Note: the PDK is modified. The flow below ran on IHP SG13G2 with a modified .lib file, in which the cells' delays, pin capacitances and power were randomly rescaled. The results are therefore not those of the original IHP SG13G2. The other PDK files (.lef, .gds, wire RC) are unchanged.

<file path="config.mk">
export PLATFORM = ihp-sg13g2
export DESIGN_NAME = regfile_wb_arbiter
export DESIGN_NICKNAME = d
export VERILOG_FILES = /design/src/rtl/regfile_pkg.sv /design/src/rtl/regfile_wb_arbiter_rr_arbiter.sv /design/src/rtl/regfile_wb_arbiter.sv
export SDC_FILE = /design/constraint.sdc
export NUM_CORES = 1
export LEC_CHECK = 0
export BUFFER_PORTS_ARGS = -buffer_cell sg13g2_buf_2
export CELL_PAD_IN_SITES_DETAIL_PLACEMENT = 0
export CELL_PAD_IN_SITES_GLOBAL_PLACEMENT = 2
export CORE_UTILIZATION = 26
export CTS_BUF_LIST = sg13g2_buf_4 sg13g2_buf_8
export CTS_CLUSTER_DIAMETER = 120
export DETAILED_ROUTE_END_ITERATION = 10
export LIB_FILES = /design/modified/sg13g2_stdcell_typ_1p20V_25C.lib
export PLACE_DENSITY_LB_ADDON = 0.15
export SYNTH_ARGS = -nofsm -noshare
export SYNTH_HDL_FRONTEND = slang
export SYNTH_SLANG_ARGS = --single-unit
</file>
<file path="constraint.sdc">
create_clock -name clk -period 2 [get_ports clk]
set_clock_uncertainty 0.15 [all_clocks]
set_input_delay 0.4 -clock clk [delete_from_list [all_inputs] [get_ports clk]]
set_output_delay 0.4 -clock clk [all_outputs]
set_load 0.01 [all_outputs]
</file>
<file path="src/rtl/regfile_pkg.sv">
// Shared register-file constants and types used by the write-back path.
package regfile_pkg;

    localparam int XLEN       = 32;
    localparam int REG_ADDR_W = 5;
    localparam int NUM_REGS   = 32;

    typedef logic [REG_ADDR_W-1:0] reg_addr_t;
    typedef logic [XLEN-1:0]       xdata_t;

endpackage : regfile_pkg

</file>
<file path="src/rtl/regfile_wb_arbiter_rr_arbiter.sv">
// Round-robin arbiter: the search starts at ptr and wraps; the pointer moves
// to one past the granted index whenever the grant is taken.
module rr_arbiter #(
    parameter int N = 3
) (
    input  logic         clk,
    input  logic         reset_n,
    input  logic [N-1:0] valid,
    input  logic         advance,
    output logic [N-1:0] grant
);

    localparam int PW = (N > 1) ? $clog2(N) : 1;

    logic [PW-1:0] ptr;
    logic [PW-1:0] grant_idx;

    // NOTE: every always_comb output gets a default first so no latch is inferred.
    always_comb begin
        logic found;
        grant     = '0;
        grant_idx = '0;
        found     = 1'b0;
        for (int k = 0; k < N; k++) begin
            int idx;
            idx = (int'(ptr) + k) % N;
            if (!found && valid[idx]) begin
                grant[idx] = 1'b1;
                grant_idx  = PW'(idx);
                found      = 1'b1;
            end
        end
    end

    // NOTE: state registers use non-blocking assignments only.
    always_ff @(posedge clk or negedge reset_n) begin
        if (!reset_n) begin
            ptr <= '0;
        end else if (advance) begin
            ptr <= (grant_idx == PW'(N - 1)) ? '0 : grant_idx + 1'b1;
        end
    end

endmodule : rr_arbiter

</file>
<file path="src/rtl/regfile_wb_arbiter.sv">
// Write-back arbiter and RAW scoreboard for the register file write port.
// Define REGFILE_SCOREBOARD_EN to build the busy scoreboard and conflict flag.
module regfile_wb_arbiter
    import regfile_pkg::*;
#(
    parameter int NUM_REQ = 3,
    parameter int XLEN    = regfile_pkg::XLEN
) (
    input  logic                    clk,
    input  logic                    reset_n,
    input  logic [NUM_REQ-1:0]      req_valid,
    input  logic [NUM_REQ*5-1:0]    req_addr,
    input  logic [NUM_REQ*XLEN-1:0] req_data,
    output logic [NUM_REQ-1:0]      req_ready,
    output logic                    rf_write_enable,
    output reg_addr_t               rf_write_addr,
    output logic [XLEN-1:0]         rf_write_data,
    input  logic                    rsv_valid,
    input  reg_addr_t               rsv_addr,
    input  reg_addr_t               chk_addr1,
    input  reg_addr_t               chk_addr2,
    output logic                    chk_busy1,
    output logic                    chk_busy2,
    output logic                    rsv_conflict
);

    logic            transfer;
    reg_addr_t       sel_addr;
    logic [XLEN-1:0] sel_data;

    rr_arbiter #(.N(NUM_REQ)) u_arb (
        .clk     (clk),
        .reset_n (reset_n),
        .valid   (req_valid),
        .advance (transfer),
        .grant   (req_ready)
    );

    assign transfer = |(req_valid & req_ready);

    always_comb begin
        sel_addr = '0;
        sel_data = '0;
        for (int i = 0; i < NUM_REQ; i++) begin
            if (req_ready[i]) begin
                sel_addr = req_addr[REG_ADDR_W*i +: REG_ADDR_W];
                sel_data = req_data[XLEN*i +: XLEN];
            end
        end
    end

    // A write to x0 completes its handshake but never reaches the file.
    always_ff @(posedge clk or negedge reset_n) begin
        if (!reset_n) begin
            rf_write_enable <= 1'b0;
            rf_write_addr   <= '0;
            rf_write_data   <= '0;
        end else if (transfer) begin
            rf_write_enable <= (sel_addr != '0);
            rf_write_addr   <= sel_addr;
            rf_write_data   <= sel_data;
        end else begin
            rf_write_enable <= 1'b0;
        end
    end

`ifdef REGFILE_SCOREBOARD_EN
    logic [NUM_REGS-1:0] busy;
    logic [NUM_REGS-1:0] busy_next;
    logic                conflict_now;

    // Clear first, then set, so a same-cycle reserve of the retiring register wins.
    always_comb begin
        busy_next = busy;
        if (transfer) begin
            busy_next[sel_addr] = 1'b0;
        end
        if (rsv_valid && (rsv_addr != '0)) begin
            busy_next[rsv_addr] = 1'b1;
        end
        busy_next[0] = 1'b0;
    end

    assign conflict_now = rsv_valid && busy[rsv_addr]
                          && !(transfer && (sel_addr == rsv_addr));

    // NOTE: the busy vector is a flop array, so it takes an async reset like any state.
    always_ff @(posedge clk or negedge reset_n) begin
        if (!reset_n) begin
            busy         <= '0;
            rsv_conflict <= 1'b0;
        end else begin
            busy <= busy_next;
            if (conflict_now) begin
                rsv_conflict <= 1'b1;
            end
        end
    end

    assign chk_busy1 = busy[chk_addr1];
    assign chk_busy2 = busy[chk_addr2];
`else
    logic unused_rsv;
    assign unused_rsv   = ^{rsv_valid, rsv_addr, chk_addr1, chk_addr2};
    assign chk_busy1    = 1'b0;
    assign chk_busy2    = 1'b0;
    assign rsv_conflict = 1'b0;
`endif

endmodule : regfile_wb_arbiter

</file>
<file path="ihp-sg13g2_excerpts/config.mk">
# Excerpt of ihp-sg13g2/config.mk
# A value set with ?= is a default, which the design's own settings replace.
export DONT_USE_CELLS += \
sg13g2_lgcp_1 \
sg13g2_sighold \
sg13g2_slgcp_1 \
sg13g2_dfrbp_2
export IO_PLACER_V ?= Metal2
export IO_PLACER_H ?= Metal3
export MIN_ROUTING_LAYER    ?= Metal2
export MAX_ROUTING_LAYER    ?= Metal5
</file>
<file path="ihp-sg13g2_excerpts/tech.lef">
# Excerpt of ihp-sg13g2/lef/sg13g2_tech.lef
LAYER Metal2
  TYPE ROUTING ;
  DIRECTION VERTICAL ;
  PITCH 0.48 ;
  WIDTH 0.20 ;
END Metal2
LAYER Metal3
  TYPE ROUTING ;
  DIRECTION HORIZONTAL ;
  PITCH 0.42 ;
  WIDTH 0.20 ;
END Metal3
LAYER Metal4
  TYPE ROUTING ;
  DIRECTION VERTICAL ;
  PITCH 0.48 ;
  WIDTH 0.20 ;
END Metal4
LAYER Metal5
  TYPE ROUTING ;
  DIRECTION HORIZONTAL ;
  PITCH 0.42 ;
  WIDTH 0.20 ;
END Metal5
# Excerpt of ihp-sg13g2/lef/sg13g2_stdcell.lef
SITE CoreSite
  CLASS CORE ;
  SIZE 0.48 BY 3.78 ;
END CoreSite
</file>
<file path="ihp-sg13g2_excerpts/setRC.tcl">
# Excerpt of ihp-sg13g2/setRC.tcl
# Resistance in kohm and capacitance in pF, per um of wire. Final timing uses extracted values instead.
set_layer_rc -layer Metal2 -resistance 2.53519E-03 -capacitance 1.69121E-04
set_layer_rc -layer Metal3 -resistance 1.54329E-03 -capacitance 1.82832E-04
set_layer_rc -layer Metal4 -resistance 6.31424E-04 -capacitance 1.66454E-04
set_layer_rc -layer Metal5 -resistance 6.84051E-04 -capacitance 8.57431E-05
set_wire_rc -signal -resistance 2.07259E-03 -capacitance 1.73072E-04
set_wire_rc -clock -resistance 2.48603E-03 -capacitance 1.44812E-04
</file>
<file path="ihp-sg13g2_excerpts/modified/cells.lib">
/* modified .lib (not the original values) */
/* Excerpt of the modified library that the flow read. It holds, for a selection of cell families,
   the type with the most total area after synthesis of run 1. It also covers part of the worst
   setup path after synthesis of run 1. Some of that path's arcs have their delay table, with only
   the index points near the path's slews and loads. Where several tables fit an arc's edges, the
   slowest sets its delay; tables that set no delay on this path are left out. Further tables are
   examples, with their first few index points only. Other cells, attributes and tables are omitted.
   */
/* /design/modified/sg13g2_stdcell_typ_1p20V_25C.lib (modified) */
library (sg13g2_stdcell_typ_1p20V_25C) {
  delay_model : table_lookup;
  capacitive_load_unit (1,pf);
  leakage_power_unit : "1pW";
  time_unit : "1ns";
  voltage_unit : "1V";
  nom_voltage : 1.2;
  power_lut_template (POWER_7x7ds1) {
    variable_1 : input_transition_time;
    variable_2 : total_output_net_capacitance;
  }
  lu_table_template (TIMING_DELAY_7x7ds1) {
    variable_1 : input_net_transition;
    variable_2 : total_output_net_capacitance;
  }
  power_lut_template (passive_POWER_7x1ds1) {
    variable_1 : input_transition_time;
  }
  cell (sg13g2_a21oi_1) {
    area : 9.072;
    pin (Y) {
      direction : "output";
      function : "!((A1*A2)+B1)";
      max_capacitance : 0.3;
      timing () {
        related_pin : "B1";
        timing_sense : negative_unate;
        timing_type : combinational;
        when : "(A1 * !A2)";
        cell_rise (TIMING_DELAY_7x7ds1) {
          index_1 ("0.0186, 0.0966, 0.174");
          index_2 ("0.001, 0.0234");
          values ( \
            "0.0424817, 0.170767", \
            "0.0686152, 0.204594", \
            "0.0845403, 0.236854" \
          );
        }
      }
    }
    pin (A1) {
      direction : "input";
      capacitance : 0.00268239;
    }
    pin (A2) {
      direction : "input";
      capacitance : 0.00271405;
    }
    pin (B1) {
      direction : "input";
      capacitance : 0.00256168;
    }
  }
  cell (sg13g2_a22oi_1) {
    area : 10.8486;
    cell_leakage_power : 123.59;
    pin (Y) {
      direction : "output";
      function : "!((A1*A2)+(B1*B2))";
      max_capacitance : 0.3;
      internal_power () {
        related_pin : "B2";
        rise_power (POWER_7x7ds1) {
          index_1 ("0.0186, 0.0966, 0.174");
          index_2 ("0.001, 0.0234");
          values ( \
            "0.00340853, 0.00373039", \
            "0.00305973, 0.00343255", \
            "0.00312876, 0.00340698" \
          );
        }
      }
    }
    pin (A1) {
      direction : "input";
      capacitance : 0.00276221;
    }
    pin (A2) {
      direction : "input";
      capacitance : 0.00275516;
    }
    pin (B1) {
      direction : "input";
      capacitance : 0.0027037;
    }
    pin (B2) {
      direction : "input";
      capacitance : 0.0026837;
    }
  }
  cell (sg13g2_and2_1) {
    area : 9.072;
    cell_leakage_power : 104.584;
    pin (X) {
      direction : "output";
      function : "(A*B)";
      max_capacitance : 0.3;
      timing () {
        related_pin : "A";
        timing_sense : positive_unate;
        timing_type : combinational;
        cell_rise (TIMING_DELAY_7x7ds1) {
          index_1 ("0.0186, 0.0966, 0.174");
          index_2 ("0.001, 0.0234");
          values ( \
            "0.102761, 0.209377", \
            "0.152655, 0.26078", \
            "0.185397, 0.294802" \
          );
        }
      }
    }
    pin (A) {
      direction : "input";
      capacitance : 0.00236458;
    }
    pin (B) {
      direction : "input";
      capacitance : 0.00235859;
    }
  }
  cell (sg13g2_buf_2) {
    area : 9.072;
    cell_leakage_power : 147.051;
    pin (X) {
      direction : "output";
      function : "A";
      max_capacitance : 0.6;
      timing () {
        related_pin : "A";
        timing_sense : positive_unate;
        timing_type : combinational;
        cell_rise (TIMING_DELAY_7x7ds1) {
          index_1 ("0.0186, 0.0966");
          index_2 ("0.001, 0.0468");
          values ( \
            "0.0616751, 0.138822", \
            "0.102859, 0.181195" \
          );
        }
      }
    }
    pin (A) {
      direction : "input";
      capacitance : 0.00188587;
    }
  }
  cell (sg13g2_buf_4) {
    area : 14.5152;
    pin (X) {
      direction : "output";
      function : "A";
      max_capacitance : 1.2;
      timing () {
        related_pin : "A";
        timing_sense : positive_unate;
        timing_type : combinational;
        cell_rise (TIMING_DELAY_7x7ds1) {
          index_1 ("0.0186, 0.0966, 0.174");
          index_2 ("0.001, 0.0936, 0.156");
          values ( \
            "0.077949, 0.161119, 0.209543", \
            "0.123818, 0.208289, 0.256462", \
            "0.156276, 0.243467, 0.291454" \
          );
        }
      }
    }
    pin (A) {
      direction : "input";
      capacitance : 0.00266555;
    }
  }
  cell (sg13g2_dfrbpq_1) {
    area : 48.9888;
    cell_leakage_power : 229.732;
    pin (Q) {
      direction : "output";
      function : "IQ";
      max_capacitance : 0.3;
      timing () {
        related_pin : "CLK";
        timing_sense : non_unate;
        timing_type : rising_edge;
        cell_rise (TIMING_DELAY_7x7ds1) {
          index_1 ("0.0186, 0.0966");
          index_2 ("0.001, 0.0234");
          values ( \
            "0.17038, 0.241496", \
            "0.211332, 0.283075" \
          );
        }
      }
    }
    pin (CLK) {
      direction : "input";
      capacitance : 0.00296356;
      internal_power () {
        rise_power (passive_POWER_7x1ds1) {
          index_1 ("0.0186, 0.0966, 0.174");
          values ( \
            "0.0196633, 0.0189757, 0.0190227" \
          );
        }
      }
    }
    pin (D) {
      direction : "input";
      capacitance : 0.00151899;
    }
    pin (RESET_B) {
      direction : "input";
      capacitance : 0.00544273;
    }
    ff (IQ,IQN) {
      clear : "RESET_B'";
      clocked_on : "CLK";
      next_state : "D";
    }
  }
  cell (sg13g2_inv_1) {
    area : 5.4432;
    cell_leakage_power : 30.8716;
    pin (Y) {
      direction : "output";
      function : "!(A)";
      max_capacitance : 0.3;
      timing () {
        related_pin : "A";
        timing_sense : negative_unate;
        timing_type : combinational;
        cell_rise (TIMING_DELAY_7x7ds1) {
          index_1 ("0.0186, 0.0966");
          index_2 ("0.001, 0.0234, 0.039");
          values ( \
            "0.0228268, 0.0942356, 0.142232", \
            "0.0442151, 0.141391, 0.1913" \
          );
        }
      }
    }
    pin (A) {
      direction : "input";
      capacitance : 0.00220794;
    }
  }
  cell (sg13g2_nand2b_1) {
    area : 9.072;
    pin (Y) {
      direction : "output";
      function : "!(!A_N*B)";
      max_capacitance : 0.3;
      timing () {
        related_pin : "B";
        timing_sense : negative_unate;
        timing_type : combinational;
        cell_fall (TIMING_DELAY_7x7ds1) {
          index_1 ("0.0186, 0.0966");
          index_2 ("0.001, 0.0234");
          values ( \
            "0.0378554, 0.132506", \
            "0.0611691, 0.167966" \
          );
        }
      }
    }
    pin (A_N) {
      direction : "input";
      capacitance : 0.00217491;
    }
    pin (B) {
      direction : "input";
      capacitance : 0.00293461;
    }
  }
  cell (sg13g2_nand3_1) {
    area : 9.072;
    cell_leakage_power : 46.2079;
    pin (Y) {
      direction : "output";
      function : "!(A*B*C)";
      max_capacitance : 0.3;
    }
    pin (A) {
      direction : "input";
      capacitance : 0.00279338;
    }
    pin (B) {
      direction : "input";
      capacitance : 0.00291921;
    }
    pin (C) {
      direction : "input";
      capacitance : 0.00288979;
    }
  }
  cell (sg13g2_nor2b_2) {
    area : 12.7008;
    cell_leakage_power : 120.467;
    pin (Y) {
      direction : "output";
      function : "!(A+!B_N)";
      max_capacitance : 0.6;
      timing () {
        related_pin : "A";
        timing_sense : negative_unate;
        timing_type : combinational;
        cell_rise (TIMING_DELAY_7x7ds1) {
          index_1 ("0.0186, 0.0966, 0.174");
          index_2 ("0.001, 0.0468");
          values ( \
            "0.0285714, 0.155234", \
            "0.0477139, 0.188086", \
            "0.057384, 0.219314" \
          );
        }
      }
    }
    pin (A) {
      direction : "input";
      capacitance : 0.00459404;
    }
    pin (B_N) {
      direction : "input";
      capacitance : 0.00217118;
    }
  }
  cell (sg13g2_o21ai_1) {
    area : 9.072;
    cell_leakage_power : 100.046;
    pin (Y) {
      direction : "output";
      function : "!((A1+A2)*B1)";
      max_capacitance : 0.3;
      timing () {
        related_pin : "A1";
        timing_sense : negative_unate;
        timing_type : combinational;
        cell_rise (TIMING_DELAY_7x7ds1) {
          index_1 ("0.0186, 0.0966");
          index_2 ("0.001, 0.0234");
          values ( \
            "0.108283, 0.362276", \
            "0.154464, 0.414772" \
          );
        }
      }
      internal_power () {
        related_pin : "B1";
        rise_power (POWER_7x7ds1) {
          index_1 ("0.0186, 0.0966");
          index_2 ("0.001, 0.0234");
          values ( \
            "0.00324514, 0.00422923", \
            "0.00295126, 0.00377696" \
          );
        }
      }
    }
    pin (A1) {
      direction : "input";
      capacitance : 0.00367499;
    }
    pin (A2) {
      direction : "input";
      capacitance : 0.00364125;
    }
    pin (B1) {
      direction : "input";
      capacitance : 0.0034985;
    }
  }
  cell (sg13g2_or2_1) {
    area : 9.072;
    pin (X) {
      direction : "output";
      function : "(A+B)";
      max_capacitance : 0.3;
      timing () {
        related_pin : "B";
        timing_sense : positive_unate;
        timing_type : combinational;
        cell_rise (TIMING_DELAY_7x7ds1) {
          index_1 ("0.0186, 0.0966");
          index_2 ("0.001, 0.0234");
          values ( \
            "0.0741108, 0.167299", \
            "0.122638, 0.216816" \
          );
        }
      }
    }
    pin (A) {
      direction : "input";
      capacitance : 0.00222187;
    }
    pin (B) {
      direction : "input";
      capacitance : 0.00206741;
    }
  }
  cell (sg13g2_or4_1) {
    area : 14.5152;
    cell_leakage_power : 76.9476;
    pin (X) {
      direction : "output";
      function : "(A+B+C+D)";
      max_capacitance : 0.3;
    }
    pin (A) {
      direction : "input";
      capacitance : 0.00232906;
    }
    pin (B) {
      direction : "input";
      capacitance : 0.00224744;
    }
    pin (C) {
      direction : "input";
      capacitance : 0.00221795;
    }
    pin (D) {
      direction : "input";
      capacitance : 0.00214406;
    }
  }
  cell (sg13g2_tielo) {
    area : 7.2576;
    cell_leakage_power : 52.6417;
    pin (L_LO) {
      direction : "output";
      function : "0";
    }
  }
}
</file>
(results with the modified .lib)
-- Use of the excerpt's cells after synthesis of run 1
- cells by type (cell ; count ; area (um^2)):
    dfrbpq_1 ; 40 ; 1959.6
    a22oi_1 ; 38 ; 412.2
    o21ai_1 ; 40 ; 362.9
    nand3_1 ; 38 ; 344.7
    buf_2 ; 11 ; 99.8
    buf_4 ; 2 ; 29.0
    or4_1 ; 2 ; 29.0
    a21oi_1 ; 3 ; 27.2
    nand2b_1 ; 3 ; 27.2
    or2_1 ; 2 ; 18.1
    nor2b_2 ; 1 ; 12.7
    inv_1 ; 2 ; 10.9
    and2_1 ; 1 ; 9.1
    tielo ; 1 ; 7.3
    other types (9) ; 59 ; 508.0
    all cells ; 243 ; 3857.8

-- Worst setup path after synthesis of run 1, arc by arc
No wires, ideal clock.
- path kind: input-to-output
- input arrival: 0.4000 ns
- arc by arc (cell ; timing arc ; edge in and out ; slew at the input (ns) ; load capacitance (pF) ; cell delay (ns) ; arrival at the output (ns)):
    buf_4 ; A->X ; rise->rise ; 0.0000 ; 0.0194 ; 0.0835 ; 0.4835
    nand2b_1 ; B->Y ; rise->fall ; 0.0395 ; 0.0025 ; 0.0506 ; 0.5341
    a21oi_1 ; B1->Y ; fall->rise ; 0.0320 ; 0.0052 ; 0.0714 ; 0.6055
    buf_2 ; A->X ; rise->rise ; 0.0715 ; 0.0365 ; 0.1501 ; 0.7555
    buf_2 ; A->X ; rise->rise ; 0.0934 ; 0.0367 ; 0.1622 ; 0.9177
    or2_1 ; B->X ; rise->rise ; 0.0941 ; 0.0100 ; 0.1589 ; 1.0766
- data arrival time: 1.0766 ns
- data required time: 1.4500 ns
- path slack: 0.3734 ns

(results with the modified .lib)
==> results of run 1 <==
power by group:
group          total [mW]  internal [mW]  switching, mW
sequential           2.26           2.22         0.0394
combinational       0.504          0.272          0.232
clock               0.381          0.201          0.179
total                3.15           2.70          0.450
sequential cells by signal, summed over array words and instances (netlist names):
name,cells
rf_write_data,32
rf_write_addr,5
rf_write_enable,1
u_arb.ptr,2
synthesized netlist by cell type (all sizes together):
master / count / area share
a22oi: 38 / 0.11
nand2: 40 / 0.075
a21o: 1 / 0.0033
a221oi: 2 / 0.0075
nand3b: 1 / 0.0033
inv: 2 / 0.0028
dfrbpq: 40 / 0.51
o21ai: 40 / 0.094
or4: 2 / 0.0075
and2: 1 / 0.0024
tielo: 1 / 0.0019
or2: 2 / 0.0047
nor2: 1 / 0.0019
nor4: 1 / 0.0028
nand3: 38 / 0.089
nor2b: 2 / 0.0056
a21oi: 3 / 0.0071
nand2b: 3 / 0.0071
buf: 25 / 0.069
layer usage:
metal	wire (um)	up-vias
Metal5	0	-
Metal3	6020	25
Metal1	-	1289
Metal4	143	0
Metal2	6310	1051
worst paths after layout:
kind	to
setup / recovery	req_ready[0]
hold / removal	rf_write_data[3]
setup reg to reg	rf_write_data[27]
hold reg to reg	rf_write_data[3]
max in group asynchronous	rf_write_data[31]
min in group asynchronous	rf_write_addr[2]
stage by stage:
stage / total power [mW] / util / std cells / setup slack [ns]
2_1_floorplan: 2.52 / - / 245 / 0.373
3_3_place_gp: 2.80 / 0.377 / 420 / 0.195
3_5_place_dp: 2.80 / 0.377 / 420 / 0.196
4_1_cts: 3.17 / 0.386 / 429 / 0.300
5_1_grt: 3.26 / 0.386 / 429 / 0.221
6_report: 3.15 / 0.386 / 429 / 0.346
critical path, cell delays in order:
cell      delay (ns)
buf_2           0.10
or2_1           0.18
a221oi_1        0.25
buf_2           0.17
layout make-up:
| class | count | share of cell area |
|---|---|---|
| repair buffers | 200 | 0.319 |
| multi-input cells | 175 | 0.294 |
| tie cells | 3 | 0.00396 |
| clock buffers | 9 | 0.0238 |
| flip-flops and latches | 40 | 0.357 |
| inverters | 2 | 0.00198 |
logic make-up after synthesis:
kind of cell | share of synthesized area
AO/OA/AOI/OAI | 0.219
buffers and inverters | 0.0715
flip-flops | 0.508
other | 0.00188
AND/OR/NAND/NOR | 0.200
cells in the final DEF, fill, tap and decap left out, drive strengths merged:
master and instances:
a221oi 2, and2 1, nand2 40, nor4 1, or2 2, tielo 3
inv 2, nand2b 3, dfrbpq 40, nand3b 1, o21ai 40, a21oi 3
nand3 38, or4 2, a22oi 38, buf 209, nor2 1, nor2b 2
a21o 1
==> flow_summary.toml, run 1 <==
[run_status]
outcome = "finished, final reports clean"

[die]
io_pins = 176
die_h_um = 157
dieArea_um2 = 24600
start_util = 0.271
core_um2 = 14200
die_x_um = 157
rows = 31
nWellTaps = 0

[global_route]
grt_pass1_vias = 2685
use_metal2 = 0.155
grt_pass1_wl_mm = 18.1
grt_busiest_layer = "Metal2"
gr-usage-metal4 = 0.000742
grt.total_usage = 0.0673
antenna_found_initial = 0
metal3_usage = 0.118
grt.overflow.total = 0
grt_max_degree = 9

[setup_path]
start_kind = "primary input"
cp.required_ns = 1.45
reg2reg_from = "u_arb.ptr[1]"
r2r_setup_slack_ns = 0.41
worst_r2r_path_depth = 6
worstSetupEndpointType = "output port"
critical_path_class = "in -> out"
critPathLaunch = "req_valid[2]"
cp_max_fo = 7
critPathArrivalTime_ns = 1.10

[timing]
period_share = 0.827
hold_viol = 0
finalMaxSlewViolations = 0
rsz0062_at_grt = "false"
timing.fmax_mhz = 604
slew_headroom = 0.879
finalSetupTns_ns = 0
drv_fanout = 0
min_period_ns = 1.65
holdWs_ns = 0.184
worstMarginPinSlew_ns = 0.303
setup_viol = 0

[placed_design]
dpl_cell_area_um2 = 5360
gp_congestion = 0.583
numPortBuffers = 156
dp_hpwl_mm = 10.4

[logic_synthesis]
synth_seq_cells = 40
netlist_area_um2 = 3860
yosysSeqAreaShare = 0.508
syn_area_per_cell_um2 = 15.9
yosys_warnings = 1
synth_cells = 243
yosysUniqueCellTypes = 23

[hold_path]
hold_start = "rf_write_data[3]"
hold_path_depth = 2
hp-class = "reg -> reg"

[clock_tree]
clk_pin_slew_ns = 0.04
ctsHtreeMaxLevel = 3
cts.repair.resized = 0
root_buffer = "buf_4"
cts_hold_buffers = 0
worst_skew_pair.late_latency_ns = 0.24
cts_setup_buffers = 0
numCtsBuffers = 9
clock-sinks = 40
ctsLongestPathBuffers = 2
cts_tree = "done"

[final_layout]
stdcell_area_um2 = 5490
multi_input_area_um2 = 1620
fin_nets = 563
drive_above_1_share = 0.413
area_growth_pct = 42.4
fillers = 973
antenna_cells = 0
seqCellArea_um2 = 1960

[power_and_ir_drop]
irDropWorstVdd_v = 0.0111
p_per_area_nw_per_um2 = 573
leakage_nw = 497

[route]
drt-total-wl_mm = 12.5
drt_iter0_drc = 80
wl_per_cell_um = 29.1
vias = 2365
via_per_inst = 5.51
ant_nets = 0
drc = 0
drtPass1Iterations = 4

[flow_run]
maxCapViolations = 0
(Power assumes the default switching activity.)
==> run 2, diff against run 1 <==
--- a/config.mk
+++ b/config.mk
@@ -8,7 +8,7 @@
 export BUFFER_PORTS_ARGS = -buffer_cell sg13g2_buf_2
 export CELL_PAD_IN_SITES_DETAIL_PLACEMENT = 0
 export CELL_PAD_IN_SITES_GLOBAL_PLACEMENT = 2
-export CORE_UTILIZATION = 26
+export CORE_UTILIZATION = 24
 export CTS_BUF_LIST = sg13g2_buf_4 sg13g2_buf_8
 export CTS_CLUSTER_DIAMETER = 120
 export DETAILED_ROUTE_END_ITERATION = 10
==> constraint.sdc (replaced) <==
create_clock -name clk -period 1.53 [get_ports clk]
set_clock_uncertainty 0.15 [all_clocks]
set_input_delay 0.306 -clock clk [delete_from_list [all_inputs] [get_ports clk]]
set_output_delay 0.306 -clock clk [all_outputs]
set_load 0.01 [all_outputs]
(results with the modified .lib)
==> run 2 against run 1 <==
Clock-buffer cell count stayed put; register-to-register slack got worse by 0.30 ns; routed wire length is 6.3% higher; sequential power rose by 31%; first-iteration DRC count is 71% higher; core utilization shrank 2.3 points; critical path depth up 1; combinational power grew 43%; flip-flop and latch count unchanged; die area grew 6.4%; final cell count rose by 3.5%; via count increased by 4.0%; critical path type is now reg -> out.
==> flow_summary.toml, run 2 (synthesis results as in run 1) <==
[setup_path]
crit_chain = "nor2b_2 > buf_2 > a221oi_1 > buf_2 > buf_8"
cp.required_ns = 1.07
worstSetupEndpointType = "output port"
worst_r2r_path_depth = 8
reg2reg_from = "u_arb.ptr[1]"
crit_path_top_delay_cell = "dfrbpq_2"
cp_max_fo = 4
crit_end = "req_ready[0]"
cpPeakStageDelay_ns = 0.21
crit_top_cell = "buf_2"
critical_path_class = "reg -> out"
r2r-end = "rf_write_data[3]"
critPathArrivalTime_ns = 1.02
start_kind = "flop"
critPathLaunch = "u_arb.ptr[1]"
r2r_setup_slack_ns = 0.11

[clock_tree]
worst_skew_pair.late_latency_ns = 0.24
ctsLongestPathBuffers = 2
ctsHtreeMaxLevel = 3
clk_pin_slew_ns = 0.05
cts_tree = "done"
numCtsBuffers = 9
clock-sinks = 40
root_buffer = "buf_4"

[power_and_ir_drop]
comb_power_share = 0.172
switching_share = 0.146
leakage_nw = 576
p_per_area_nw_per_um2 = 733
irDropWorstVdd_v = 0.00628
seqPwrFrac = 0.707
intPower_mw = 3.57
power_frac_clock = 0.120
power_switching_mw = 0.612

[timing]
holdWs_ns = 0.114
finalSetupTns_ns = 0
finalMaxSlewViolations = 0
drv_fanout = 0
setup_viol = 0
rsz0062_at_grt = "true"
slew_headroom = 0.890
worst_slack_ns = 0.0502
timing.fmax_mhz = 676
worstMarginPinSlew_ns = 0.276
period_share = 0.967
min_period_ns = 1.48
hold_viol = 0

[global_route]
antenna_found_initial = 0
grt_max_degree = 9
grt.total_usage = 0.0677
grt_pass1_wl_mm = 19.4
grt.overflow.total = 0
grt_pass1_vias = 2724

[route]
ant_nets = 0
via_per_inst = 5.54
vias = 2460
drt_iter0_drc = 137
drtPass1Iterations = 4
wl_per_cell_um = 29.9
drc = 0
drt-total-wl_mm = 13.3

[die]
rows = 33
start_util = 0.245
die_h_um = 162
dieArea_um2 = 26200
die_x_um = 162
core_um2 = 15700
io_pins = 176
nWellTaps = 0

[placed_design]
placed_cells = 422
gp_congestion = 0.561
numPortBuffers = 156
dp_hpwl_mm = 11.0
place_ws_ns = 0.0237

[flow_run]
maxCapViolations = 0

[final_layout]
drive_above_1_share = 0.450
final-instance-count-excl-fill = 444
antenna_cells = 0
mostFrequentLayoutCell = "buf_2"
regMostFlops = "rf_write_data"
area_growth_pct = 48.0
largest_register_ffs = 32
reg_top3 = "rf_write_data x32, rf_write_addr x5, u_arb.ptr x2"
fin_nets = 578
layout_common_cells = "179 x buf_2, 40 x nand2_1, 40 x o21ai_1"

[run_status]
outcome = "finished, final reports clean"

[hold_path]
hp-class = "in -> reg"
==> run 2: changes by cell type in the layout (fill, tap and decap cells not counted), sizes merged <==
cell | before | now
buf | 209 | 224
==> run 2: layout make-up <==
cell class	count	area, um^2
clock buffer	9	131
fill	1077	10000
inverter	2	10.9
multi-input combinational	175	1630
sequential	40	1960
tie	3	21.8
timing repair buffer	215	1960
==> run 2: worst max-delay path: cells and delay by family (launching register included) <==
kind,cells,cell delay (ns)
buffers and inverters,3,0.32
flip-flops,1,0.21
AO/OA/AOI/OAI,1,0.16
AND/OR/NAND/NOR,1,0.08
==> run 2: worst min-delay path by stage <==
stage | startpoint | end | slack, ns | cells past startpoint
final | req_addr[0] | rf_write_addr[0] | 0.11 | 3
after global routing | req_data[5] | rf_write_data[5] | 0.09 | 3
after CTS | req_data[8] | rf_write_data[8] | 0.1 | 3
after detailed placement | rf_write_data[22] | rf_write_data[22] | 0.18 | 2
after global placement | rf_write_data[20] | rf_write_data[20] | 0.17 | 2
after floorplan | u_arb.ptr[1] | u_arb.ptr[1] | 0.18 | 1
==> run 2: stage by stage <==
| stage | power (mW) | instance area (um^2) | util |
|---|---|---|---|
| after floorplan | 3.29 | 3870 | - |
| after global placement | 3.67 | 5400 | 0.343 |
| after detailed placement | 3.68 | 5400 | 0.343 |
| after CTS | 4.19 | 5590 | 0.355 |
| after global routing | 4.33 | 5710 | 0.363 |
| final | 4.19 | 5710 | 0.363 |
==> run 2: routing by layer <==
layer	track usage	wire, um	vias to the layer above
Metal1	-	-	1319
Metal2	0.154	6430	1113
Metal3	0.121	6640	28
Metal4	0	189	0
Metal5	0	0	-
==> run 2: power groups by stage <==
stage	Sequential, mW	Clock [mW]	Combinational [mW]
2_1_floorplan	3.03	0	0.264
3_3_place_gp	2.99	0	0.687
3_5_place_dp	2.99	0	0.684
4_1_cts	2.96	0.529	0.699
5_1_grt	2.97	0.568	0.793
6_report	2.96	0.504	0.721
==> run 2: what timing repair did <==
action / CTS / global route
hold buffers: 0 / 0
setup buffers: 5 / 8
resized for setup: 5 / 14
hold endpoints to repair: 0 / 0
pin swaps: 3 / 3
setup endpoints to repair: 2 / 23
==> run 3, diff against run 2 <==
--- a/config.mk
+++ b/config.mk
@@ -14,6 +14,7 @@
 export DETAILED_ROUTE_END_ITERATION = 10
 export LIB_FILES = /design/modified/sg13g2_stdcell_typ_1p20V_25C.lib
 export PLACE_DENSITY_LB_ADDON = 0.15
+export SKIP_LAST_GASP = 1
 export SYNTH_ARGS = -nofsm -noshare
 export SYNTH_HDL_FRONTEND = slang
 export SYNTH_SLANG_ARGS = --single-unit
==> constraint.sdc (replaced) <==
create_clock -name clk -period 1.6 [get_ports clk]
set_clock_uncertainty 0.15 [all_clocks]
set_input_delay 0.32 -clock clk [delete_from_list [all_inputs] [get_ports clk]]
set_output_delay 0.32 -clock clk [all_outputs]
set_load 0.01 [all_outputs]
(results with the modified .lib)
==> run 3 against run 2 <==
Combinational power is 10% lower; clock power is 4.2% lower; worst hold slack better by 0.017 ns; via count is 2.0% lower; largest power group unchanged.
==> flow_summary.toml, run 3 (synthesis results as in run 1) <==
[global_route]
grt_pass1_wl_mm = 19.2
grt.total_usage = 0.0667
antenna_found_initial = 0
grt.overflow.total = 0
grt_pass1_vias = 2712
grt_max_degree = 9

[clock_tree]
ctsLongestPathBuffers = 2
numCtsBuffers = 9
ctsHtreeMaxLevel = 3
cts_tree = "done"
worst_skew_pair.late_latency_ns = 0.24
clock-sinks = 40
root_buffer = "buf_4"
clk_pin_slew_ns = 0.05

[setup_path]
crit_path_top_delay_cell = "dfrbpq_2"
critPathLaunch = "u_arb.ptr[1]"
critPathArrivalTime_ns = 1.05
cp.depth = 4
worstSetupEndpointType = "output port"
start_kind = "flop"
critPathTopFamily = "simple AND/OR/NAND/NOR gates"
cp.buffers_inverters = 1
crit_end = "req_ready[2]"
cp_max_fo = 5
critical_path_class = "reg -> out"
worst_r2r_path_depth = 7
cpPeakStageDelay_ns = 0.23
crit_chain = "nor2b_2 > and2_2 > or2_1 > buf_2"
cp.required_ns = 1.13
reg2reg_from = "u_arb.ptr[1]"
r2r-end = "rf_write_data[9]"
r2r_setup_slack_ns = 0.14

[die]
nWellTaps = 0
rows = 33
io_pins = 176
dieArea_um2 = 26200
start_util = 0.245
die_h_um = 162
core_um2 = 15700
die_x_um = 162

[route]
via_per_inst = 5.54
drc = 0
drt_iter0_drc = 78
wl_per_cell_um = 30.3
wl_metal4_um = 86
wl_metal3_mm = 6.57
drtPass1Iterations = 5
drt-total-wl_mm = 13.2
detail_route.wirelength.metal2_mm = 6.52
vias = 2412
ant_nets = 0

[power_and_ir_drop]
p_per_area_nw_per_um2 = 712
comb_power_share = 0.164
power_frac_clock = 0.122
seqPwrFrac = 0.714
irDropWorstVdd_v = 0.0151
leakage_nw = 581
intPower_mw = 3.38
power_switching_mw = 0.581
switching_share = 0.147
power.total_mw = 3.96

[placed_design]
dp_hpwl_mm = 11.0
place_ws_ns = 0.00828
gp_congestion = 0.558
dpl_cell_area_um2 = 5380
numPortBuffers = 156

[timing]
finalMaxSlewViolations = 0
period_share = 0.949
drv_fanout = 0
worst_slack_ns = 0.0818
hold_viol = 0
timing.fmax_mhz = 659
setup_viol = 0
worstMarginPinSlew_ns = 0.256
min_period_ns = 1.52
slew_headroom = 0.898

[flow_run]
maxCapViolations = 0

[final_layout]
fin_nets = 569
mostFrequentLayoutCell = "buf_2"
drive_above_1_share = 0.432
final_util = 0.353
area_growth_pct = 44.2
reg_top3 = "rf_write_data x32, rf_write_addr x5, u_arb.ptr x2"
largest_register_ffs = 32
stdcell_area_um2 = 5560
antenna_cells = 0
regMostFlops = "rf_write_data"
layout_common_cells = "174 x buf_2, 40 x nand2_1, 40 x o21ai_1"

[hold_path]
hp-class = "in -> reg"
hold_path_depth = 3

[run_status]
outcome = "finished, final reports clean"
-- run 3: cell count changes in the layout (fill, tap and decap cells not counted), sizes merged --
cell	delta
buf	-9
-- run 3: power groups by stage --
stage | Sequential [mW] | Combinational, mW | Clock, mW
after floorplan | 2.89 | 0.253 | 0
after global placement | 2.86 | 0.652 | 0
after detailed placement | 2.86 | 0.652 | 0
after CTS | 2.83 | 0.655 | 0.509
after global routing | 2.84 | 0.714 | 0.554
final | 2.83 | 0.649 | 0.483
-- run 3: timing repair --
action                     in CTS  in global routing
setup buffers                   1                  3
hold buffers                    0                  0
setup endpoints to repair       2                 17
gates resized for setup         2                  6
pin swaps                       0                  2
-- run 3: worst min path at each step --
stage                       from                 to  slack [ns]
2_1_floorplan       u_arb.ptr[1]       u_arb.ptr[1]        0.18
3_3_place_gp   rf_write_data[20]  rf_write_data[20]        0.17
3_5_place_dp   rf_write_data[24]  rf_write_data[24]        0.18
4_1_cts              req_data[6]   rf_write_data[6]        0.11
5_1_grt              req_data[0]   rf_write_data[0]        0.10
6_report             req_data[7]   rf_write_data[7]        0.13
-- run 3: layout make-up --
class,instances,area (um^2)
inverter,2,10.9
clock buffer,9,131
timing repair buffer,206,1810
sequential,40,1960
multi-input combinational,175,1630
fill,1083,10200
tie,3,21.8
-- run 3: worst reg2reg max path: cells and delay by family, from the launching register on --
family / cells / stage delay, ns
AOI/OAI and AO/OA: 1 / 0.17
DFF: 1 / 0.23
buffers and inverters: 3 / 0.37
and+or+nand+nor: 3 / 0.42
-- run 3: per-stage QoR --
| stage | std cells | setup TNS [ns] | hold WS [ns] |
|---|---|---|---|
| floorplan | 245 | 0 | 0.181 |
| global placement | 422 | -0.00521 | 0.171 |
| global route | 435 | -0.000964 | 0.102 |
| CTS | 432 | -0.00352 | 0.110 |
| finish | 435 | 0 | 0.131 |
| detailed placement | 422 | 0 | 0.175 |
-- run 3: metal layers --
layer	part of all wire	up-vias	track usage
Metal5	0	-	0
Metal4	0.0065	0	0
Metal3	0.50	18	0.118
Metal2	0.49	1090	0.152
Metal1	-	1304	-
